This run uses the IHP SG13G2 PDK with a modified .lib file. The gates' delay, capacitance and power values were changed, so the results differ from those of the original IHP SG13G2. The other PDK files (.lef, .gds, wire RC) are unchanged.

`src/rtl/imem_stream_loader.sv`:
```
// imem_stream_loader: loads a length-prefixed big-endian byte stream into instruction memory.
// Ports: clk/reset (async, active-high); start pulse; in_data/in_valid/in_ready byte stream;
//        imem_we/imem_addr/imem_wdata write port; cpu_hold core reset; done/error status.
// Optional feature macro: LOADER_CHECKSUM_EN (trailing XOR checksum byte after the payload).
module imem_stream_loader #(
  parameter int ADDR_W    = 8,
  parameter int BASE_ADDR = 0
) (
  input  logic              clk,
  input  logic              reset,
  input  logic              start,
  input  logic [7:0]        in_data,
  input  logic              in_valid,
  output logic              in_ready,
  output logic              imem_we,
  output logic [ADDR_W-1:0] imem_addr,
  output logic [31:0]       imem_wdata,
  output logic              cpu_hold,
  output logic              done,
  output logic              error
);

`ifdef LOADER_CHECKSUM_EN
  typedef enum logic [2:0] {
    S_IDLE, S_LEN_HI, S_LEN_LO, S_DATA, S_WRITE, S_DONE, S_ERR, S_CHECK
  } state_t;
`else
  typedef enum logic [2:0] {
    S_IDLE, S_LEN_HI, S_LEN_LO, S_DATA, S_WRITE, S_DONE, S_ERR
  } state_t;
`endif

  localparam logic [ADDR_W-1:0] BASE = ADDR_W'(BASE_ADDR);
  // Largest legal word count is the full memory capacity.
  localparam logic [32:0]       CAP  = 33'd1 << ADDR_W;

  state_t      state, next_state;
  logic [7:0]  len_hi;
  logic [15:0] word_cnt;
  logic [1:0]  byte_idx;
  logic [23:0] shreg;
  logic [31:0] wdata_q;
  logic [ADDR_W-1:0] addr_q;
  logic        accept;
  logic        start_ok;
  logic [32:0] len_full;
`ifdef LOADER_CHECKSUM_EN
  logic [7:0]  csum;
`endif

  assign in_ready = (state == S_LEN_HI) || (state == S_LEN_LO) || (state == S_DATA)
`ifdef LOADER_CHECKSUM_EN
                    || (state == S_CHECK)
`endif
                    ;
  assign accept   = in_valid && in_ready;
  assign start_ok = start && ((state == S_IDLE) || (state == S_DONE) || (state == S_ERR));
  assign len_full = {17'd0, len_hi, in_data};

  assign imem_addr  = addr_q;
  assign imem_wdata = wdata_q;

  always_ff @(posedge clk or posedge reset) begin
    if (reset) state <= S_IDLE;
    else       state <= next_state;
  end

  always_comb begin
    next_state = state;
    imem_we    = 1'b0;
    done       = 1'b0;
    error      = 1'b0;
    cpu_hold   = 1'b1;
    case (state)
      S_IDLE:   if (start) next_state = S_LEN_HI;
      S_LEN_HI: if (accept) next_state = S_LEN_LO;
      S_LEN_LO: begin
        if (accept) begin
          if (len_full == 33'd0) begin
`ifdef LOADER_CHECKSUM_EN
            next_state = S_CHECK;
`else
            next_state = S_DONE;
`endif
          end else if (len_full > CAP) begin
            next_state = S_ERR;
          end else begin
            next_state = S_DATA;
          end
        end
      end
      S_DATA:   if (accept && byte_idx == 2'd3) next_state = S_WRITE;
      S_WRITE: begin
        imem_we = 1'b1;
        // Counter decrements as WRITE retires, so a value of 1 marks the last word.
        if (word_cnt == 16'd1) begin
`ifdef LOADER_CHECKSUM_EN
          next_state = S_CHECK;
`else
          next_state = S_DONE;
`endif
        end else begin
          next_state = S_DATA;
        end
      end
`ifdef LOADER_CHECKSUM_EN
      S_CHECK:  if (accept) next_state = (in_data == csum) ? S_DONE : S_ERR;
`endif
      S_DONE: begin
        done     = 1'b1;
        cpu_hold = 1'b0;
        if (start) next_state = S_LEN_HI;
      end
      S_ERR: begin
        error = 1'b1;
        if (start) next_state = S_LEN_HI;
      end
      default:  next_state = S_IDLE;
    endcase
  end

  always_ff @(posedge clk or posedge reset) begin
    if (reset) begin
      len_hi   <= 8'd0;
      word_cnt <= 16'd0;
      byte_idx <= 2'd0;
      shreg    <= 24'd0;
      wdata_q  <= 32'd0;
      addr_q   <= BASE;
`ifdef LOADER_CHECKSUM_EN
      csum     <= 8'd0;
`endif
    end else begin
      if (start_ok) begin
        addr_q <= BASE;
`ifdef LOADER_CHECKSUM_EN
        csum   <= 8'd0;
`endif
      end
      if (state == S_LEN_HI && accept) len_hi <= in_data;
      if (state == S_LEN_LO && accept) begin
        word_cnt <= {len_hi, in_data};
        byte_idx <= 2'd0;
      end
      if (state == S_DATA && accept) begin
        shreg    <= {shreg[15:0], in_data};
        byte_idx <= byte_idx + 2'd1;
        // Latch the full word only when complete so the write data stays stable between writes.
        if (byte_idx == 2'd3) wdata_q <= {shreg, in_data};
`ifdef LOADER_CHECKSUM_EN
        csum <= csum ^ in_data;
`endif
      end
      if (state == S_WRITE) begin
        addr_q   <= addr_q + 1'b1;
        word_cnt <= word_cnt - 16'd1;
      end
    end
  end

endmodule

```
`config.mk`:
```
export PLATFORM = ihp-sg13g2
export DESIGN_NAME = imem_stream_loader
export DESIGN_NICKNAME = d
export VERILOG_FILES = /design/src/rtl/imem_stream_loader.sv
export SDC_FILE = /design/constraint.sdc
export NUM_CORES = 1
export LEC_CHECK = 0
export BUFFER_PORTS_ARGS = -buffer_cell sg13g2_buf_2
export CAP_MARGIN = 0
export CORE_MARGIN = 24
export CORE_UTILIZATION = 40
export CTS_CLUSTER_SIZE = 7
export DETAILED_ROUTE_END_ITERATION = 12
export LIB_FILES = /design/modified/sg13g2_stdcell_typ_1p20V_25C.lib
export PLACE_DENSITY = 0.66
export SETUP_SLACK_MARGIN = 0.02
export SLEW_MARGIN = 20
export SYNTH_ARGS = -nofsm -noshare
export SYNTH_HDL_FRONTEND = slang
export SYNTH_SLANG_ARGS = --single-unit
```
`constraint.sdc`:
```
create_clock -name clk -period 3.6 [get_ports clk]
set_clock_uncertainty 0.15 [all_clocks]
set_input_delay 0.18 -clock clk [delete_from_list [all_inputs] [get_ports clk]]
set_output_delay 0.18 -clock clk [all_outputs]
set_load 0.01 [all_outputs]
```
`ihp-sg13g2_excerpts/config.mk`:
```
# Excerpt of ihp-sg13g2/config.mk
# The design's config.mk overrides what is set with ?=.
export DONT_USE_CELLS += \
sg13g2_lgcp_1 \
sg13g2_sighold \
sg13g2_slgcp_1 \
sg13g2_dfrbp_2
export CORE_MARGIN ?= 17.5
export PLACE_DENSITY ?= 0.65
export MIN_ROUTING_LAYER    ?= Metal2
export MAX_ROUTING_LAYER    ?= Metal5
```
`ihp-sg13g2_excerpts/tech.lef`:
```
# Excerpt of ihp-sg13g2/lef/sg13g2_tech.lef
LAYER Metal1
  TYPE ROUTING ;
  DIRECTION HORIZONTAL ;
  PITCH 0.42 ;
  WIDTH 0.16 ;
END Metal1
LAYER Metal2
  TYPE ROUTING ;
  DIRECTION VERTICAL ;
  PITCH 0.48 ;
  WIDTH 0.20 ;
END Metal2
LAYER Metal3
  TYPE ROUTING ;
  DIRECTION HORIZONTAL ;
  PITCH 0.42 ;
  WIDTH 0.20 ;
END Metal3
LAYER Metal4
  TYPE ROUTING ;
  DIRECTION VERTICAL ;
  PITCH 0.48 ;
  WIDTH 0.20 ;
END Metal4
LAYER Metal5
  TYPE ROUTING ;
  DIRECTION HORIZONTAL ;
  PITCH 0.42 ;
  WIDTH 0.20 ;
END Metal5
# Excerpt of ihp-sg13g2/lef/sg13g2_stdcell.lef
SITE CoreSite
  CLASS CORE ;
  SIZE 0.48 BY 3.78 ;
END CoreSite
```
`ihp-sg13g2_excerpts/setRC.tcl`:
```
# Excerpt of ihp-sg13g2/setRC.tcl
# Resistance in kohm and capacitance in pF, per um of wire. Final timing uses extracted values instead.
set_layer_rc -layer Metal2 -resistance 2.53519E-03 -capacitance 1.69121E-04
set_layer_rc -layer Metal3 -resistance 1.54329E-03 -capacitance 1.82832E-04
set_layer_rc -layer Metal4 -resistance 6.31424E-04 -capacitance 1.66454E-04
set_layer_rc -layer Metal5 -resistance 6.84051E-04 -capacitance 8.57431E-05
set_wire_rc -signal -resistance 2.07259E-03 -capacitance 1.73072E-04
set_wire_rc -clock -resistance 2.48603E-03 -capacitance 1.44812E-04
```
`ihp-sg13g2_excerpts/modified/cells.lib`:
```
/* Modified .lib (not the original IHP SG13G2 values) */
/* An excerpt, not the whole library; the values are the modified ones that the flow read. It holds,
   for a selection of cell families, the type with the most total area after synthesis (run 1). It
   also covers part of the worst setup path after layout (run 1). Delay tables are given for some
   arcs of that path, cut to the rows and columns near its slews and loads. Where several tables fit
   an arc's edges, the slowest sets its delay; tables that set no delay on this path are left out.
   Further tables are examples, with their first few index points only. Other cells, attributes and
   tables are omitted. */
/* /design/modified/sg13g2_stdcell_typ_1p20V_25C.lib (modified) */
library (sg13g2_stdcell_typ_1p20V_25C) {
  delay_model : table_lookup;
  capacitive_load_unit (1,pf);
  leakage_power_unit : "1pW";
  time_unit : "1ns";
  voltage_unit : "1V";
  input_threshold_pct_fall : 50;
  input_threshold_pct_rise : 50;
  nom_voltage : 1.2;
  output_threshold_pct_fall : 50;
  output_threshold_pct_rise : 50;
  slew_lower_threshold_pct_fall : 20;
  slew_lower_threshold_pct_rise : 20;
  slew_upper_threshold_pct_fall : 80;
  slew_upper_threshold_pct_rise : 80;
  power_lut_template (POWER_7x7ds1) {
    variable_1 : input_transition_time;
    variable_2 : total_output_net_capacitance;
  }
  lu_table_template (TIMING_DELAY_7x7ds1) {
    variable_1 : input_net_transition;
    variable_2 : total_output_net_capacitance;
  }
  power_lut_template (passive_POWER_7x1ds1) {
    variable_1 : input_transition_time;
  }
  cell (sg13g2_a21oi_1) {
    area : 9.072;
    cell_leakage_power : 53.8042;
    pin (Y) {
      direction : "output";
      function : "!((A1*A2)+B1)";
      timing () {
        related_pin : "A1";
        timing_sense : negative_unate;
        timing_type : combinational;
        cell_rise (TIMING_DELAY_7x7ds1) {
          index_1 ("0.0186, 0.0966, 0.174");
          index_2 ("0.001, 0.0234, 0.039");
          values ( \
            "0.050663, 0.192999, 0.290235", \
            "0.0784596, 0.228055, 0.325749", \
            "0.0936755, 0.257528, 0.356465" \
          );
        }
      }
    }
    pin (A1) {
      direction : "input";
      capacitance : 0.00349615;
    }
    pin (A2) {
      direction : "input";
      capacitance : 0.00353741;
    }
    pin (B1) {
      direction : "input";
      capacitance : 0.00333882;
    }
  }
  cell (sg13g2_and4_1) {
    area : 14.5152;
    cell_leakage_power : 97.2218;
    pin (X) {
      direction : "output";
      function : "(A*B*C*D)";
      timing () {
        related_pin : "A";
        timing_sense : positive_unate;
        timing_type : combinational;
        cell_rise (TIMING_DELAY_7x7ds1) {
          index_1 ("0.0186, 0.0966");
          index_2 ("0.001, 0.0234");
          values ( \
            "0.19912, 0.344137", \
            "0.251755, 0.397973" \
          );
        }
      }
    }
    pin (A) {
      direction : "input";
      capacitance : 0.00258305;
    }
    pin (B) {
      direction : "input";
      capacitance : 0.00272041;
    }
    pin (C) {
      direction : "input";
      capacitance : 0.0027154;
    }
    pin (D) {
      direction : "input";
      capacitance : 0.00272407;
    }
  }
  cell (sg13g2_buf_1) {
    area : 7.2576;
    pin (X) {
      direction : "output";
      function : "A";
      timing () {
        related_pin : "A";
        timing_sense : positive_unate;
        timing_type : combinational;
        cell_rise (TIMING_DELAY_7x7ds1) {
          index_1 ("0.174, 0.3294, 0.6408");
          index_2 ("0.0234, 0.039, 0.0648");
          values ( \
            "0.288617, 0.36224, 0.483812", \
            "0.34257, 0.416054, 0.537077", \
            "0.420824, 0.493678, 0.614547" \
          );
        }
      }
    }
    pin (A) {
      direction : "input";
      capacitance : 0.00217285;
    }
  }
  cell (sg13g2_buf_2) {
    area : 9.072;
    pin (X) {
      direction : "output";
      function : "A";
      timing () {
        related_pin : "A";
        timing_sense : positive_unate;
        timing_type : combinational;
        cell_rise (TIMING_DELAY_7x7ds1) {
          index_1 ("0.0186, 0.0966");
          index_2 ("0.001, 0.0468");
          values ( \
            "0.0947554, 0.213281", \
            "0.158029, 0.278382" \
          );
        }
      }
    }
    pin (A) {
      direction : "input";
      capacitance : 0.00251449;
    }
  }
  cell (sg13g2_buf_8) {
    area : 23.5872;
    cell_leakage_power : 353.272;
    pin (X) {
      direction : "output";
      function : "A";
    }
    pin (A) {
      direction : "input";
      capacitance : 0.00822315;
    }
  }
  cell (sg13g2_dfrbpq_1) {
    area : 48.9888;
    cell_leakage_power : 352.256;
    pin (Q) {
      direction : "output";
      function : "IQ";
      timing () {
        related_pin : "CLK";
        timing_sense : non_unate;
        timing_type : rising_edge;
        cell_rise (TIMING_DELAY_7x7ds1) {
          index_1 ("0.0186, 0.0966");
          index_2 ("0.001, 0.0234, 0.039");
          values ( \
            "0.171943, 0.243712, 0.291359", \
            "0.213271, 0.285672, 0.333447" \
          );
        }
      }
    }
    pin (CLK) {
      direction : "input";
      capacitance : 0.00310204;
      internal_power () {
        rise_power (passive_POWER_7x1ds1) {
          index_1 ("0.0186, 0.0966");
          values ( \
            "0.013919, 0.0134322" \
          );
        }
      }
    }
    pin (D) {
      direction : "input";
      capacitance : 0.00158997;
    }
    pin (RESET_B) {
      direction : "input";
      capacitance : 0.00569706;
    }
    ff (IQ,IQN) {
      clear : "RESET_B'";
      clocked_on : "CLK";
      next_state : "D";
    }
  }
  cell (sg13g2_dlygate4sd3_1) {
    area : 16.3296;
    pin (X) {
      direction : "output";
      function : "A";
      timing () {
        related_pin : "A";
        timing_sense : positive_unate;
        timing_type : combinational;
        cell_rise (TIMING_DELAY_7x7ds1) {
          index_1 ("0.0186, 0.0966, 0.174");
          index_2 ("0.001, 0.0234, 0.039");
          values ( \
            "0.583136, 0.714794, 0.790579", \
            "0.651781, 0.783503, 0.85915", \
            "0.702489, 0.834071, 0.910048" \
          );
        }
      }
    }
    pin (A) {
      direction : "input";
      capacitance : 0.00144168;
    }
  }
  cell (sg13g2_inv_1) {
    area : 5.4432;
    cell_leakage_power : 45.9923;
    pin (Y) {
      direction : "output";
      function : "!(A)";
      timing () {
        related_pin : "A";
        timing_sense : negative_unate;
        timing_type : combinational;
        cell_rise (TIMING_DELAY_7x7ds1) {
          index_1 ("0.0186, 0.0966, 0.174");
          index_2 ("0.001, 0.0234");
          values ( \
            "0.0248833, 0.102725", \
            "0.0481984, 0.154129", \
            "0.0598458, 0.194846" \
          );
        }
      }
    }
    pin (A) {
      direction : "input";
      capacitance : 0.00246601;
    }
  }
  cell (sg13g2_mux2_1) {
    area : 18.144;
    cell_leakage_power : 162.584;
    pin (X) {
      direction : "output";
      function : "(!S*A0)+(S*A1)";
      timing () {
        related_pin : "S";
        timing_sense : negative_unate;
        timing_type : combinational;
        when : "(A0 * !A1)";
        cell_fall (TIMING_DELAY_7x7ds1) {
          index_1 ("0.174, 0.3294, 0.6408");
          index_2 ("0.001, 0.0234");
          values ( \
            "0.214525, 0.28766", \
            "0.248398, 0.321637", \
            "0.297943, 0.371208" \
          );
        }
      }
      internal_power () {
        related_pin : "S";
        rise_power (POWER_7x7ds1) {
          index_1 ("0.0186, 0.0966");
          index_2 ("0.001, 0.0234");
          values ( \
            "0.00698911, 0.00728217", \
            "0.00691878, 0.00719698" \
          );
        }
      }
    }
    pin (A0) {
      direction : "input";
      capacitance : 0.00241908;
    }
    pin (A1) {
      direction : "input";
      capacitance : 0.00250961;
    }
    pin (S) {
      direction : "input";
      capacitance : 0.00439377;
    }
  }
  cell (sg13g2_nand3_1) {
    area : 9.072;
    cell_leakage_power : 62.7731;
    pin (Y) {
      direction : "output";
      function : "!(A*B*C)";
    }
    pin (A) {
      direction : "input";
      capacitance : 0.00351332;
    }
    pin (B) {
      direction : "input";
      capacitance : 0.00367158;
    }
    pin (C) {
      direction : "input";
      capacitance : 0.00363459;
    }
  }
  cell (sg13g2_nand3b_1) {
    area : 12.7008;
    pin (Y) {
      direction : "output";
      function : "!(!A_N*B*C)";
      timing () {
        related_pin : "C";
        timing_sense : negative_unate;
        timing_type : combinational;
        cell_fall (TIMING_DELAY_7x7ds1) {
          index_1 ("0.0186, 0.0966");
          index_2 ("0.001, 0.0234, 0.039");
          values ( \
            "0.0945685, 0.308208, 0.454556", \
            "0.133798, 0.356313, 0.503446" \
          );
        }
      }
    }
    pin (A_N) {
      direction : "input";
      capacitance : 0.00271152;
    }
    pin (B) {
      direction : "input";
      capacitance : 0.00362717;
    }
    pin (C) {
      direction : "input";
      capacitance : 0.0036476;
    }
  }
  cell (sg13g2_nor2_1) {
    area : 7.2576;
    cell_leakage_power : 38.1448;
    pin (Y) {
      direction : "output";
      function : "!(A+B)";
    }
    pin (A) {
      direction : "input";
      capacitance : 0.00304068;
    }
    pin (B) {
      direction : "input";
      capacitance : 0.00291906;
    }
  }
  cell (sg13g2_nor3_2) {
    area : 16.3296;
    pin (Y) {
      direction : "output";
      function : "!(A+B+C)";
      timing () {
        related_pin : "B";
        timing_sense : negative_unate;
        timing_type : combinational;
        cell_rise (TIMING_DELAY_7x7ds1) {
          index_1 ("0.174, 0.3294, 0.6408");
          index_2 ("0.001, 0.0468");
          values ( \
            "0.112109, 0.350649", \
            "0.131562, 0.40465", \
            "0.15602, 0.495802" \
          );
        }
      }
    }
    pin (A) {
      direction : "input";
      capacitance : 0.00575969;
    }
    pin (B) {
      direction : "input";
      capacitance : 0.0057518;
    }
    pin (C) {
      direction : "input";
      capacitance : 0.00557185;
    }
  }
  cell (sg13g2_o21ai_1) {
    area : 9.072;
    cell_leakage_power : 63.32;
    pin (Y) {
      direction : "output";
      function : "!((A1+A2)*B1)";
      timing () {
        related_pin : "A1";
        timing_sense : negative_unate;
        timing_type : combinational;
        cell_rise (TIMING_DELAY_7x7ds1) {
          index_1 ("0.0186, 0.0966");
          index_2 ("0.001, 0.0234");
          values ( \
            "0.0614942, 0.205737", \
            "0.0877204, 0.235549" \
          );
        }
      }
      internal_power () {
        related_pin : "B1";
        rise_power (POWER_7x7ds1) {
          index_1 ("0.0186, 0.0966");
          index_2 ("0.001, 0.0234, 0.039");
          values ( \
            "0.00181245, 0.00236207, 0.00235391", \
            "0.00164831, 0.00210947, 0.00215118" \
          );
        }
      }
    }
    pin (A1) {
      direction : "input";
      capacitance : 0.0032704;
    }
    pin (A2) {
      direction : "input";
      capacitance : 0.00324038;
    }
    pin (B1) {
      direction : "input";
      capacitance : 0.00311334;
    }
  }
  cell (sg13g2_or4_1) {
    area : 14.5152;
    cell_leakage_power : 70.7421;
    pin (X) {
      direction : "output";
      function : "(A+B+C+D)";
      timing () {
        related_pin : "A";
        timing_sense : positive_unate;
        timing_type : combinational;
        cell_rise (TIMING_DELAY_7x7ds1) {
          index_1 ("0.0186, 0.0966, 0.174");
          index_2 ("0.001, 0.0234");
          values ( \
            "0.118212, 0.240084", \
            "0.193603, 0.315207", \
            "0.245698, 0.369464" \
          );
        }
      }
    }
    pin (A) {
      direction : "input";
      capacitance : 0.002769;
    }
    pin (B) {
      direction : "input";
      capacitance : 0.00267195;
    }
    pin (C) {
      direction : "input";
      capacitance : 0.0026369;
    }
    pin (D) {
      direction : "input";
      capacitance : 0.00254905;
    }
  }
  cell (sg13g2_xnor2_1) {
    area : 14.5152;
    cell_leakage_power : 183.081;
    pin (Y) {
      direction : "output";
      function : "!(A^B)";
      timing () {
        related_pin : "A";
        timing_sense : non_unate;
        timing_type : combinational;
        cell_rise (TIMING_DELAY_7x7ds1) {
          index_1 ("0.0186, 0.0966");
          index_2 ("0.001, 0.0234");
          values ( \
            "0.0875777, 0.300128", \
            "0.13192, 0.351919" \
          );
        }
      }
    }
    pin (A) {
      direction : "input";
      capacitance : 0.00663371;
    }
    pin (B) {
      direction : "input";
      capacitance : 0.00600421;
    }
  }
}
```
# results with the modified .lib
* Word level (Yosys, flattened, before mapping)
Index checks and enable logic that the tools add are counted.
Word-level totals: output and inout bits 45, word-level logic and storage cells 59, register bits after elaboration 93
Cells by class: add/sub/neg operators 3, muxes and demuxes 18, order comparisons 1, reductions and logical operators 18, equality and inequality tests 12
Operators by type and width (count):
- $logic_not A33 Y1 | 1
- $mux W16 | 2
- $mux W3 | 7
- $eq A16 B1 Y1 const B | 1
- $gt A16 B9 Y1 const B | 1
- $mux W8 | 2
- $sub A16 B1 Y16 const B | 1
- $pmux W3 S5 | 1
- $eq A3 B3 Y1 const B | 3
- $add A8 B1 Y8 const B | 1
- $eq A3 B2 Y1 const B | 2
- $logic_and A1 B1 Y1 | 6
- $reduce_bool A2 Y1 | 3
- $logic_or A1 B1 Y1 | 4
- $mux W1 | 4
- $mux W2 | 2
- $ne A2 B1 Y1 const B | 2
- $ne A2 B2 Y1 const B | 2
- $reduce_and A4 Y1 | 1
- $eq A3 B1 Y1 const B | 1
- $logic_not A3 Y1 | 1
- $reduce_or A3 Y1 | 1
- $add A2 B1 Y2 const B | 1
- $eq A2 B2 Y1 const B | 1
- $reduce_and A2 Y1 | 1

* Depth between registers and ports, before layout
Gate-level depths: netlist (run 1).
word-level depth 7, mapped depth 8

* Worst setup path after synthesis (run 1)
No wires, ideal clock.
kind register to register, start register state[1], end register word_cnt[11], required time 3.311 ns, arrival 1.418 ns, stages on the path, launching flop included 8, path buffers 2, slack 1.893 ns, path through dfrbpq_1 > buf_16 > nor2_2 > nand4_1 > buf_4 > nor4_1 > mux2_1 > a21oi_1
On the way: word-level cells in the longest chain between the ends 6
RTL lines:
- start, declared | RTL line 37 | state_t state, next_state;
- start signal, assigned | RTL line 65 | else state <= next_state;
- $eq A3 B1 Y1 or $eq A3 B2 Y1 (tied branches) | RTL line 51, 141
- $logic_or A1 B1 Y1 (2 in a row) | RTL line 51 | assign in_ready = (state == S_LEN_HI) || (state == S_LEN_LO) || (state == S_DATA)
- $logic_and A1 B1 Y1 | RTL line 56 | assign accept = in_valid && in_ready;
- $logic_and A1 B1 Y1 | RTL line 141 | if (state == S_LEN_LO && accept) begin
- $reduce_bool A2 Y1 (no line)
- end signal, assigned | RTL line 142 | word_cnt <= {len_hi, in_data};
- end signal, assigned | RTL line 156 | word_cnt <= word_cnt - 16'd1;
- end, declared | RTL line 39 | logic [15:0] word_cnt;
Several ways; a longest one is shown, not always the timed one. A chain may end at the register's enable or synchronous reset.

* Final worst setup path (run 1)
start input port in_valid, end register wdata_q[14] (netlist: imem_wdata[14])
On the way: word-level cells in the longest chain between the ends 3
RTL lines:
- start, declared | RTL line 13 | input logic in_valid,
- $logic_and A1 B1 Y1 | RTL line 56
- $logic_and A1 B1 Y1 | RTL line 145 | if (state == S_DATA && accept) begin
- $reduce_and A2 Y1 (no line)
- end signal, assigned | RTL line 149 | if (byte_idx == 2'd3) wdata_q <= {shreg, in_data};
- end, declared | RTL line 42 | logic [31:0] wdata_q;
No other way between the ends.

* Cells and area after synthesis (run 1), for the excerpt's cell types
Cells by type:
- dfrbpq_1 | count 93, area 4556.0 um2
- mux2_1 | count 69, area 1251.9 um2
- o21ai_1 | count 23, area 208.7 um2
- nand3_1 | count 20, area 181.4 um2
- nor2_1 | count 20, area 145.2 um2
- a21oi_1 | count 15, area 136.1 um2
- inv_1 | count 16, area 87.1 um2
- buf_8 | count 3, area 70.8 um2
- buf_2 | count 7, area 63.5 um2
- nand3b_1 | count 4, area 50.8 um2
- and4_1 | count 2, area 29.0 um2
- or4_1 | count 2, area 29.0 um2
- xnor2_1 | count 2, area 29.0 um2
- nor3_2 | count 1, area 16.3 um2
- buf_1 | count 2, area 14.5 um2
- types not in the excerpt (21) | count 72, area 747.4 um2
- all cells | count 351, area 7616.7 um2

* Slew, load and delay along the final worst setup path (run 1)
Loads are pin plus wire capacitance. Wire resistance can move a delay away from a plain table lookup.
Start of the path: kind input to register, arrival at the input port 0.1800 ns
Arc by arc:
- dlygate4sd3_1 | timing arc A->X, edges rise->rise, wire delay to the input 0.0000 ns, input transition 0.0000 ns, fanout 1, load 0.0044 pF, arc delay 0.5869 ns, arrival at the output 0.7670 ns
- buf_2 | timing arc A->X, edges rise->rise, wire delay to the input 0.0000 ns, input transition 0.0668 ns, fanout 4, load 0.0161 pF, arc delay 0.1731 ns, arrival at the output 0.9402 ns
- nand3b_1 | timing arc C->Y, edges rise->fall, wire delay to the input 0.0001 ns, input transition 0.0749 ns, fanout 7, load 0.0370 pF, arc delay 0.4705 ns, arrival at the output 1.4108 ns
- nor3_2 | timing arc B->Y, edges fall->rise, wire delay to the input 0.0005 ns, input transition 0.5030 ns, fanout 6, load 0.0324 pF, arc delay 0.3578 ns, arrival at the output 1.7692 ns
- buf_1 | timing arc A->X, edges rise->rise, wire delay to the input 0.0007 ns, input transition 0.3094 ns, fanout 5, load 0.0275 pF, arc delay 0.3546 ns, arrival at the output 2.1245 ns
- buf_1 | timing arc A->X, edges rise->rise, wire delay to the input 0.0002 ns, input transition 0.2018 ns, fanout 8, load 0.0438 pF, arc delay 0.3938 ns, arrival at the output 2.5184 ns
- mux2_1 | timing arc S->X, edges rise->fall, wire delay to the input 0.0006 ns, input transition 0.3103 ns, fanout 1, load 0.0029 pF, arc delay 0.2505 ns, arrival at the output 2.7696 ns
End of the path: arrival 2.7696 ns, required time 3.9287 ns, slack 1.1591 ns

# results with the modified .lib
==> flow_summary_export.csv, run 1 <==
group,metric,value,unit
die,pin_count,57,
critical_path,cp.arrival,2.77,ns
timing,finalCritPeriodShare,67.8,%
synth,ys_types,36,
drt,wl_metal3,6170,um
critical_path,critical_path_peak_fanout,8,
synth,synth_top_cell_by_area,"dfrbpq_1",
drt,drtIter0Drc,140,
global_routing,overflow,0,
placement,dp_slack,1.18,ns
clock_network,cts_setup_buffers,0,
layout,nNetsFinal,465,
synth,ys_seq_area_share,59.8,%
drt,wl_per_cell,28.5,um
critical_path,crit_path_end_kind,"register",
power_and_ir_drop,p_leak,0.306,uW
clock_network,cts_tree,"done",
drt,wl_metal2,6580,um
layout,synthToLayoutAreaGrowth,14.7,%
synth,synthDominantCellAreaShare,59.8,%
drt,dr_wl_metal4,215,um
timing,relSlewSlack,78.7,%
layout,drive_above_1_share,19.2,%
hold_path,hp-class,"reg2reg",
synth,synthesis.area,7620,um^2
synth,synthesis.nets,363,
timing,drv_fanout,1,
synth,synth_area_leaders,"dfrbpq_1 60%, mux2_1 16%, o21ai_1 2.7%",
synth,syn_area_per_cell,21.7,um^2
critical_path,startpoint,"in_valid",
clock_network,cts-root-buf,"buf_4",
timing,clock.fmax,0.410,GHz
die,die_x,186,um
clock_network,clockBufferDepth,2,
placement,port-buffer-count,56,
drt,vias_per_cell,6.35,
clock_network,numCtsBuffers,17,
hold_path,min_from,"imem_addr[7]$_DFFE_PP0P_",
drt,postRouteAntennaNets,0,
die,die_h,186,um
critical_path,crit_required,3.93,ns
timing,worst_slew_pin_slew,0.535,ns
synth,ys_seq_elements,93,
power_and_ir_drop,power_density,453,nW/um^2
timing,layout_setup_ws,1.16,ns
timing,hold_violations,0,
drt,num_vias,2884,
timing,setup_violations,0,
clock_network,cts_resized,0,
global_routing,grt_first_pass_wirelength,20600,um
die,taps,0,
drt,routed_wl,13000,um
layout,antenna_cells,0,
clock_network,htree_levels,4,
clock_network,cts.sinks,93,
drt,drc,0,
clock_network,clock_latency,0.60,ns
global_routing,grt_pass1_vias,3125,
timing,finalCriticalPeriod,2.44,ns
drt,dr.pass1.iters,5,
global_routing,antenna_found_initial,0,
synth,yosysWarnings,1,
placement,dp_hpwl,9870,um
die,rows,35,
critical_path,crit_path_start_kind,"primary input",
timing,rsz0062_at_grt,"false",
status,violations,"max-fanout violations",
global_routing,grt_start_max_net_pins,17,
status,outcome,"finished, violations left",
synth,syn_inst,351,
die,start_util,41.8,%
clock_network,clk_pin_slew_worst_paths,0.07,ns
timing,slew_violations,0,
critical_path,worst-setup-path-type,"in2reg",
placement,gp_congestion,0.493,
critical_path,reg2reg_from,"state[0]$_DFFE_PP0P_",
die,dieArea,34600,um^2
die,core,18200,um^2
power_and_ir_drop,peakVddDrop,3880,uV
timing,setup_tns,0,ns
global_routing,grt_usage,5.24,%
job,maxCapViolCount,0,
==> registers in the layout (all words and copies together), names as in the netlist <==
| signal | count |
|---|---|
| imem_wdata | 32 |
| imem_addr | 8 |
| byte_idx | 2 |
| word_cnt | 16 |
| len_hi | 8 |
| state | 3 |
| shreg | 24 |
==> area by class of cell <==
class,instances,area [um^2]
Sequential cell,93,4560
Timing Repair Buffer,99,922
Clock buffer,20,435
Multi-Input combinational cell,225,2730
Inverter,17,94.3
Fill cell,996,9490
==> placed cells by master (no fill, tap or decap), drive strengths merged <==
cell,netlist,final
nand2,23,23
buf,16,108
nor2b,3,3
or3,1,1
or4,2,2
xnor2,2,2
mux2,69,69
nor2,23,23
inv,17,17
and4,2,2
o21ai,23,23
nand2b,4,4
a21oi,15,15
dfrbpq,93,93
nand4,2,2
nand3,20,20
and2,3,3
dlygate4sd3,0,11
xor2,2,2
nor3,11,11
a221oi,2,2
nor4,7,7
a22oi,4,4
or2,2,2
a21o,1,1
nand3b,4,4
==> power breakdown <==
| group | total, uW | switching [uW] | internal (uW) |
|---|---|---|---|
| combinational | 692 | 349 | 343 |
| clock | 644 | 258 | 385 |
| sequential | 2620 | 177 | 2450 |
| total | 3960 | 784 | 3180 |
==> through the flow <==
stage	instance area [um^2]	power [uW]	std cells	util, %	hold WS, ns
3_5_place_dp	8120	3360	423	44.6	0.170
6_report	8740	3960	454	47.9	0.178
2_1_floorplan	7620	3130	351	-	0.144
5_1_grt	8740	4140	454	47.9	0.216
4_1_cts	8740	3990	454	47.9	0.192
3_3_place_gp	8120	3330	423	44.6	0.158
==> synth_stat cells <==
cell type	number
nand3_1	20
buf_8	3
nand2_2	1
nand2b_2	2
and4_1	2
nand4_1	2
mux2_1	69
nor3_1	10
nor2_1	20
a21oi_1	15
or2_1	1
a22oi_1	4
nor3_2	1
a221oi_1	2
nand2b_1	2
inv_1	16
or3_1	1
or2_2	1
dfrbpq_1	93
nor2b_1	3
or4_1	2
buf_1	2
inv_2	1
buf_4	3
nor4_1	6
buf_2	7
nor2_2	3
and2_1	3
a21o_1	1
buf_16	1
o21ai_1	23
nand2_1	22
nand3b_1	4
xor2_1	2
nor4_2	1
xnor2_1	2
==> per-layer routing <==
layer / vias up / track usage [%] / part of all wire, %
Metal1: 1508 / - / -
Metal2: 1334 / 12.5 / 51
Metal3: 42 / 8.84 / 48
Metal4: 0 / 0 / 1.7
Metal5: - / 0 / 0
==> what timing repair did <==
item,in CTS,in global routing
hold buffers,11,0
hold endpoints to repair,38,0
setup endpoints to repair,0,0
==> cell families after synthesis <==
| kind of cell | count (synthesis) | synth area share (%) |
|---|---|---|
| AO/OA/AOI/OAI | 45 | 5.64 |
| buffers and inverters | 33 | 4.36 |
| multiplexers | 69 | 16.4 |
| flip-flops | 93 | 59.8 |
| XOR/XNOR | 4 | 0.762 |
| AND/OR/NAND/NOR | 107 | 13.0 |
==> worst paths after layout <==
check                                        endpoint  slack, ns  cells after the start
setup reg to reg           imem_wdata[14]$_DFFE_PP0P_       1.25                      6
min in group asynchronous       shreg[12]$_DFFE_PP0P_       0.52                      3
max in group asynchronous    word_cnt[14]$_DFFE_PP0P_       1.70                      5
hold reg to reg              imem_addr[7]$_DFFE_PP0P_       0.18                      1
setup / recovery           imem_wdata[14]$_DFFE_PP0P_       1.16                      7
hold / removal               imem_addr[7]$_DFFE_PP0P_       0.18                      1
==> worst max-delay path, stage by stage <==
cell,delay [ns]
dlygate4sd3_1,0.59
buf_2,0.17
nand3b_1,0.47
nor3_2,0.36
buf_1,0.35
buf_1,0.39
mux2_1,0.25
(Power assumes the default switching activity.)
==> inputs of run 2 (changes only) <==
--- a/config.mk
+++ b/config.mk
@@ -5,6 +5,7 @@
 export SDC_FILE = /design/constraint.sdc
 export NUM_CORES = 1
 export LEC_CHECK = 0
+export ABC_AREA = 1
 export BUFFER_PORTS_ARGS = -buffer_cell sg13g2_buf_2
 export CAP_MARGIN = 0
 export CORE_MARGIN = 24
@@ -12,7 +13,7 @@
 export CTS_CLUSTER_SIZE = 7
 export DETAILED_ROUTE_END_ITERATION = 12
 export LIB_FILES = /design/modified/sg13g2_stdcell_typ_1p20V_25C.lib
-export PLACE_DENSITY = 0.66
+export PLACE_DENSITY = 0.68
 export SETUP_SLACK_MARGIN = 0.02
 export SLEW_MARGIN = 20
 export SYNTH_ARGS = -nofsm -noshare
==> constraint.sdc (replaced) <==
create_clock -name clk -period 2.05 [get_ports clk]
set_clock_uncertainty 0.15 [all_clocks]
set_input_delay 0.1025 -clock clk [delete_from_list [all_inputs] [get_ports clk]]
set_output_delay 0.1025 -clock clk [all_outputs]
set_load 0.01 [all_outputs]
# results with the modified .lib
==> flow_summary_export.csv, run 2 <==
group,metric,value,unit
placement,gp_congestion,0.488,
power_and_ir_drop,p_leak,0.306,uW
global_routing,antenna_found_initial,0,
clock_network,clk_pin_slew_worst_paths,0.06,ns
synth,ys_types,24,
drt,drc,0,
placement,port-buffer-count,56,
die,start_util,40.8,%
drt,wl_per_cell,25.2,um
synth,synthesis.nets,472,
layout,antenna_cells,0,
synth,synthesis.area,7710,um^2
clock_network,htree_levels,4,
critical_path,critical_path_peak_fanout,7,
job,maxCapViolCount,0,
clock_network,numCtsBuffers,17,
synth,yosysWarnings,1,
critical_path,cp_cell_sequence,"nand2_2 > nor2_2 > inv_1 > nor3_2 > buf_2 > buf_1 > nor2_1 > a21oi_1",
timing,slew_violations,0,
global_routing,overflow,0,
timing,hold_ws,0.184,ns
synth,ys_top_cells_by_count,"102 x nor2_1, 93 x dfrbpq_1, 73 x a21oi_1, 53 x inv_1, 34 x o21ai_1",
timing,finalCritPeriodShare,95.8,%
placement,dp_hpwl,11400,um
status,violations,"max-fanout violations",
synth,synth_flop_cell,"dfrbpq_1",
timing,hold_violations,0,
global_routing,grt_pass1_vias,3585,
layout,layout_commonest_cell,"nor2_1",
drt,routed_wl,14700,um
timing,clock.fmax,0.509,GHz
layout,final_core_util,49.9,%
global_routing,grt_use_metal4,0.196,%
critical_path,r2r_end,"imem_wdata[3]$_DFFE_PP0P_",
global_routing,grt_first_pass_wirelength,23100,um
drt,postRouteAntennaNets,0,
timing,relSlewSlack,82.8,%
critical_path,cp.arrival,2.20,ns
critical_path,crit_family,"buffers and inverters",
layout,layout_common_cells,"102 x nor2_1, 93 x dfrbpq_1, 73 x a21oi_1, 63 x buf_2, 52 x inv_1",
synth,syn_area_per_cell,16.8,um^2
hold_path,worst_hold_path.num_cells,2,
die,pin_count,57,
die,taps,0,
hold_path,hp-class,"reg2reg",
synth,synth_top_cell_by_area,"dfrbpq_1",
power_and_ir_drop,peakVddDrop,4240,uV
critical_path,slowest_stage,"buf_2",
power_and_ir_drop,power_density,895,nW/um^2
global_routing,metal2_usage,14.8,%
layout,largest_register_ffs,32,
synth,ys_seq_area_share,59.1,%
timing,finalCriticalPeriod,1.96,ns
synth,ys_seq_elements,93,
synth,synthDominantCellAreaShare,59.1,%
clock_network,cts_tree,"done",
layout,fin_area,9410,um^2
clock_network,clock_latency,0.53,ns
layout,nNetsFinal,593,
clock_network,cts_setup_buffers,0,
placement,dpl_cell_area,8440,um^2
status,outcome,"finished, violations left",
critical_path,reg2reg_from,"state[1]$_DFFE_PP0P_",
timing,setup_violations,0,
layout,n_fill_cell,1079,
drt,drtIter0Drc,159,
clock_network,clockBufferDepth,2,
critical_path,worst-setup-path-type,"reg2reg",
global_routing,grt_util_metal3,9.13,%
global_routing,grt_start_max_net_pins,17,
drt,vias_per_cell,5.96,
timing,worst_slew_pin_slew,0.432,ns
critical_path,cp_num_buf_inv,3,
global_routing,grt_busiest_layer,"Metal2",
timing,drv_fanout,1,
timing,rsz0062_at_grt,"true",
clock_network,cts.sinks,93,
layout,synthToLayoutAreaGrowth,22.2,%
synth,synth_area_leaders,"dfrbpq_1 59%, nor2_1 9.6%, a21oi_1 8.6%",
clock_network,cts-root-buf,"buf_8",
drt,num_vias,3469,
synth,synth.most_common_cell,"nor2_1",
drt,dr.pass1.iters,4,
global_routing,grt_usage,5.86,%
critical_path,crit_path_end_kind,"register",
die,dieArea,34900,um^2
layout,drive_above_1_share,17.9,%
die,core,18900,um^2
critical_path,crit_required,2.29,ns
die,die_x,187,um
critical_path,r2r.worst_path.cells,8,
critical_path,crit_path_start_kind,"register",
hold_path,hold_end,"word_cnt[13]$_DFFE_PP0P_",
critical_path,critPathMaxStageDelay,0.33,ns
die,rows,36,
synth,syn_inst,460,
hold_path,min_from,"word_cnt[13]$_DFFE_PP0P_",
die,die_h,187,um
critical_path,r2r_slack,0.09,ns
-- run 2: cell types whose count changed after synthesis, sizes merged, moves of 3 or more --
cell and change:
mux2 -61, nor2 +85, a21oi +58, nand3b -4
inv +38, nand3 -17, nor4 -5, nor3 +4
and2 -3, nor2b +11, o21ai +11, a22oi +5
-- run 2: report_power, final --
| group | switching (uW) | internal (uW) | total, uW |
|---|---|---|---|
| Clock | 564 | 1290 | 1850 |
| Combinational | 975 | 750 | 1730 |
| Sequential | 354 | 4490 | 4850 |
| Total | 1890 | 6530 | 8420 |
-- run 2: logic make-up after synthesis --
kind of cell,synth area share (%)
AND/OR/NAND/NOR,17.5
AO/OA/AOI/OAI,14.1
flip-flops,59.1
buffers and inverters,6.90
multiplexers,1.88
XOR/XNOR,0.565
-- run 2: how the worst max path moves through the flow --
stage / to / slack [ns] / cells past startpoint / startpoint
after floorplan: byte_idx[0]$_DFFE_PP0P_ / 0.44 / 1 / reset
final: imem_wdata[3]$_DFFE_PP0P_ / 0.09 / 8 / state[1]$_DFFE_PP0P_
after CTS: imem_we / 0.09 / 4 / state[2]$_DFFE_PP0P_
after global placement: imem_wdata[9]$_DFFE_PP0P_ / 0.29 / 8 / state[1]$_DFFE_PP0P_
after global routing: imem_wdata[3]$_DFFE_PP0P_ / -0.03 / 8 / state[1]$_DFFE_PP0P_
after detailed placement: imem_wdata[16]$_DFFE_PP0P_ / 0.20 / 8 / state[1]$_DFFE_PP0P_
-- run 2: cell type report --
cell class | instances | area (um^2) | area share (%)
sequential | 93 | 4560 | 48.4
multi-input combinational | 296 | 2620 | 27.8
timing repair buffer | 118 | 1140 | 12.1
clock buffer | 20 | 793 | 8.42
inverter | 55 | 305 | 3.24
-- run 2: metrics by stage --
step,std cells,worst slack [ns],total power [uW],TNS [ns]
after floorplan,460,0.442,5930,0
after global placement,551,0.289,6540,0
after detailed placement,551,0.199,6620,0
after CTS,582,0.0937,8470,0
after global routing,582,-0.0293,8800,-0.0417
final,582,0.0866,8420,0
-- run 2: layer usage --
metal / part of all wire, % / wire length (um)
Metal2: 53 / 7840
Metal3: 44 / 6510
Metal4: 2.2 / 326
Metal5: 0 / 0
-- run 2: repair_timing --
item | in CTS | in global routing
gates resized for setup | 0 | 2
hold endpoints to repair | 44 | 0
hold buffers | 11 | 0
setup endpoints to repair | 0 | 5
-- run 2: tightest hold or removal path, stage by stage, from the launching register on --
cell,delay (ns)
dfrbpq_1,0.21
a21oi_1,0.05
a21oi_1,0.04
==> inputs of run 3 (changes only) <==
--- a/config.mk
+++ b/config.mk
@@ -14,6 +14,7 @@
 export DETAILED_ROUTE_END_ITERATION = 12
 export LIB_FILES = /design/modified/sg13g2_stdcell_typ_1p20V_25C.lib
 export PLACE_DENSITY = 0.68
+export REMOVE_ABC_BUFFERS = 1
 export SETUP_SLACK_MARGIN = 0.02
 export SLEW_MARGIN = 20
 export SYNTH_ARGS = -nofsm -noshare
# results with the modified .lib
==> flow_summary_export.csv, run 3 (synthesis gave the netlist of run 2 again) <==
group,metric,value,unit
hold_path,hp-class,"reg2reg",
timing,finalCritPeriodShare,92.9,%
placement,gp_congestion,0.474,
critical_path,slowest_stage,"dfrbpq_1",
critical_path,critPathMaxStageDelay,0.29,ns
clock_network,numCtsBuffers,17,
power_and_ir_drop,power_density,890,nW/um^2
layout,antenna_cells,0,
timing,rsz0062_at_grt,"true",
global_routing,antenna_found_initial,0,
critical_path,cp_cell_sequence,"nand2_2 > nor2_2 > inv_1 > nor3_2 > buf_8 > buf_1 > mux2_1",
timing,setup_violations,0,
drt,drc,0,
clock_network,clockBufferDepth,2,
placement,dp_hpwl,10800,um
timing,hold_ws,0.188,ns
critical_path,crit_end,"imem_wdata[25]$_DFFE_PP0P_",
clock_network,clock_latency,0.53,ns
die,start_util,40.8,%
critical_path,crit_path_start_kind,"register",
layout,drive_above_1_share,18.4,%
global_routing,grt_usage,5.68,%
layout,layout_common_cells,"102 x nor2_1, 93 x dfrbpq_1, 73 x a21oi_1, 62 x buf_2, 53 x inv_1",
drt,vias_per_cell,5.90,
drt,drtIter0Drc,145,
timing,hold_violations,0,
clock_network,htree_levels,4,
drt,wl_per_cell,24.5,um
critical_path,r2r_slack,0.14,ns
die,die_h,187,um
power_and_ir_drop,p_leak,0.308,uW
critical_path,r2r_end,"imem_wdata[25]$_DFFE_PP0P_",
status,violations,"max-fanout violations",
die,rows,36,
critical_path,crit_path_end_kind,"register",
die,pin_count,57,
global_routing,overflow,0,
layout,synthToLayoutAreaGrowth,22.6,%
global_routing,grt_start_max_net_pins,17,
timing,slew_violations,0,
timing,finalCriticalPeriod,1.91,ns
critical_path,reg2reg_from,"state[0]$_DFFE_PP0P_",
critical_path,cp.depth,7,
placement,port-buffer-count,56,
clock_network,cts-root-buf,"buf_8",
status,outcome,"finished, violations left",
drt,postRouteAntennaNets,0,
layout,n_fill_cell,1056,
timing,drv_fanout,1,
critical_path,crit_required,2.31,ns
global_routing,grt_first_pass_wirelength,22700,um
drt,routed_wl,14100,um
die,taps,0,
clock_network,cts_setup_buffers,0,
critical_path,crit_family,"buffers and inverters",
job,maxCapViolCount,0,
timing,worst_slew_pin_slew,0.484,ns
layout,nNetsFinal,588,
critical_path,worst-setup-path-type,"reg2reg",
layout,layout_commonest_cell,"nor2_1",
global_routing,grt_pass1_vias,3587,
die,core,18900,um^2
critical_path,cp_num_buf_inv,3,
clock_network,cts.sinks,93,
power_and_ir_drop,peakVddDrop,7780,uV
die,dieArea,34900,um^2
drt,dr.pass1.iters,4,
timing,clock.fmax,0.525,GHz
critical_path,critical_path_peak_fanout,7,
critical_path,startpoint,"state[0]$_DFFE_PP0P_",
critical_path,r2r.worst_path.cells,7,
clock_network,clk_pin_slew_worst_paths,0.06,ns
critical_path,cp.arrival,2.17,ns
drt,num_vias,3407,
layout,largest_register_ffs,32,
layout,final_core_util,50.1,%
timing,relSlewSlack,80.7,%
die,die_x,187,um
clock_network,cts_tree,"done",
[run 3: cell types whose count changed in the layout (fill, tap and decap cells not counted), sizes merged]
cell  before  now
buf      127  122
[run 3: through the flow]
step,TNS (ns),std cells,setup WS [ns],instance area [um^2],total power (uW)
after floorplan,-60.52,444,-0.627,7480,5900
after global placement,0,546,0.216,8450,6530
after detailed placement,0,546,0.142,8450,6600
after CTS,0,577,0.152,9420,8460
after global routing,0,577,0.00696,9450,8820
final,0,577,0.145,9450,8410
[run 3: cell type report]
| type | instances | area [um^2] | share of cell area, % |
|---|---|---|---|
| clock buffers | 20 | 793 | 8.39 |
| flip-flops and latches | 93 | 4560 | 48.2 |
| inverters | 55 | 303 | 3.21 |
| repair buffers | 113 | 1180 | 12.5 |
| multi-input cells | 296 | 2620 | 27.7 |
[run 3: per-layer routing]
metal   routed length (um)  share of wire, %  vias to the layer above  GRT usage (%)
Metal4                 278               2.0                        0         0.0523
Metal2                7440                53                     1538           14.0
Metal5                   0                 0                        -              0
Metal3                6400                45                       52           9.18
Metal1                   -                 -                     1817              -
[run 3: how the worst min path moves through the flow]
stage	endpoint	slack [ns]	from	cells after the start
floorplan	byte_idx[1]$_DFFE_PP0P_	0.06	in_valid	2
global placement	word_cnt[13]$_DFFE_PP0P_	0.16	word_cnt[13]$_DFFE_PP0P_	2
detailed placement	word_cnt[14]$_DFFE_PP0P_	0.17	word_cnt[14]$_DFFE_PP0P_	2
CTS	word_cnt[7]$_DFFE_PP0P_	0.19	word_cnt[7]$_DFFE_PP0P_	2
global route	imem_wdata[13]$_DFFE_PP0P_	0.17	shreg[5]$_DFFE_PP0P_	2
finish	imem_wdata[13]$_DFFE_PP0P_	0.19	shreg[5]$_DFFE_PP0P_	2
[run 3: power by group]
group | switching (uW) | total (uW) | internal, uW
sequential | 354 | 4850 | 4490
combinational | 950 | 1710 | 761
clock | 560 | 1850 | 1290
total | 1860 | 8410 | 6540
[run 3: worst register-to-register path, stage delays in order, from the launching register on]
cell	delay, ns
dfrbpq_1	0.29
nand2_2	0.13
nor2_2	0.11
inv_1	0.10
nor3_2	0.27
buf_8	0.28
buf_1	0.23
mux2_1	0.22
[run 3: repair_timing]
action / in CTS / in global routing
hold endpoints to repair: 44 / 0
endpoints found under the setup margin: 0 / 3
hold buffers: 11 / 0
resized for setup: 0 / 4
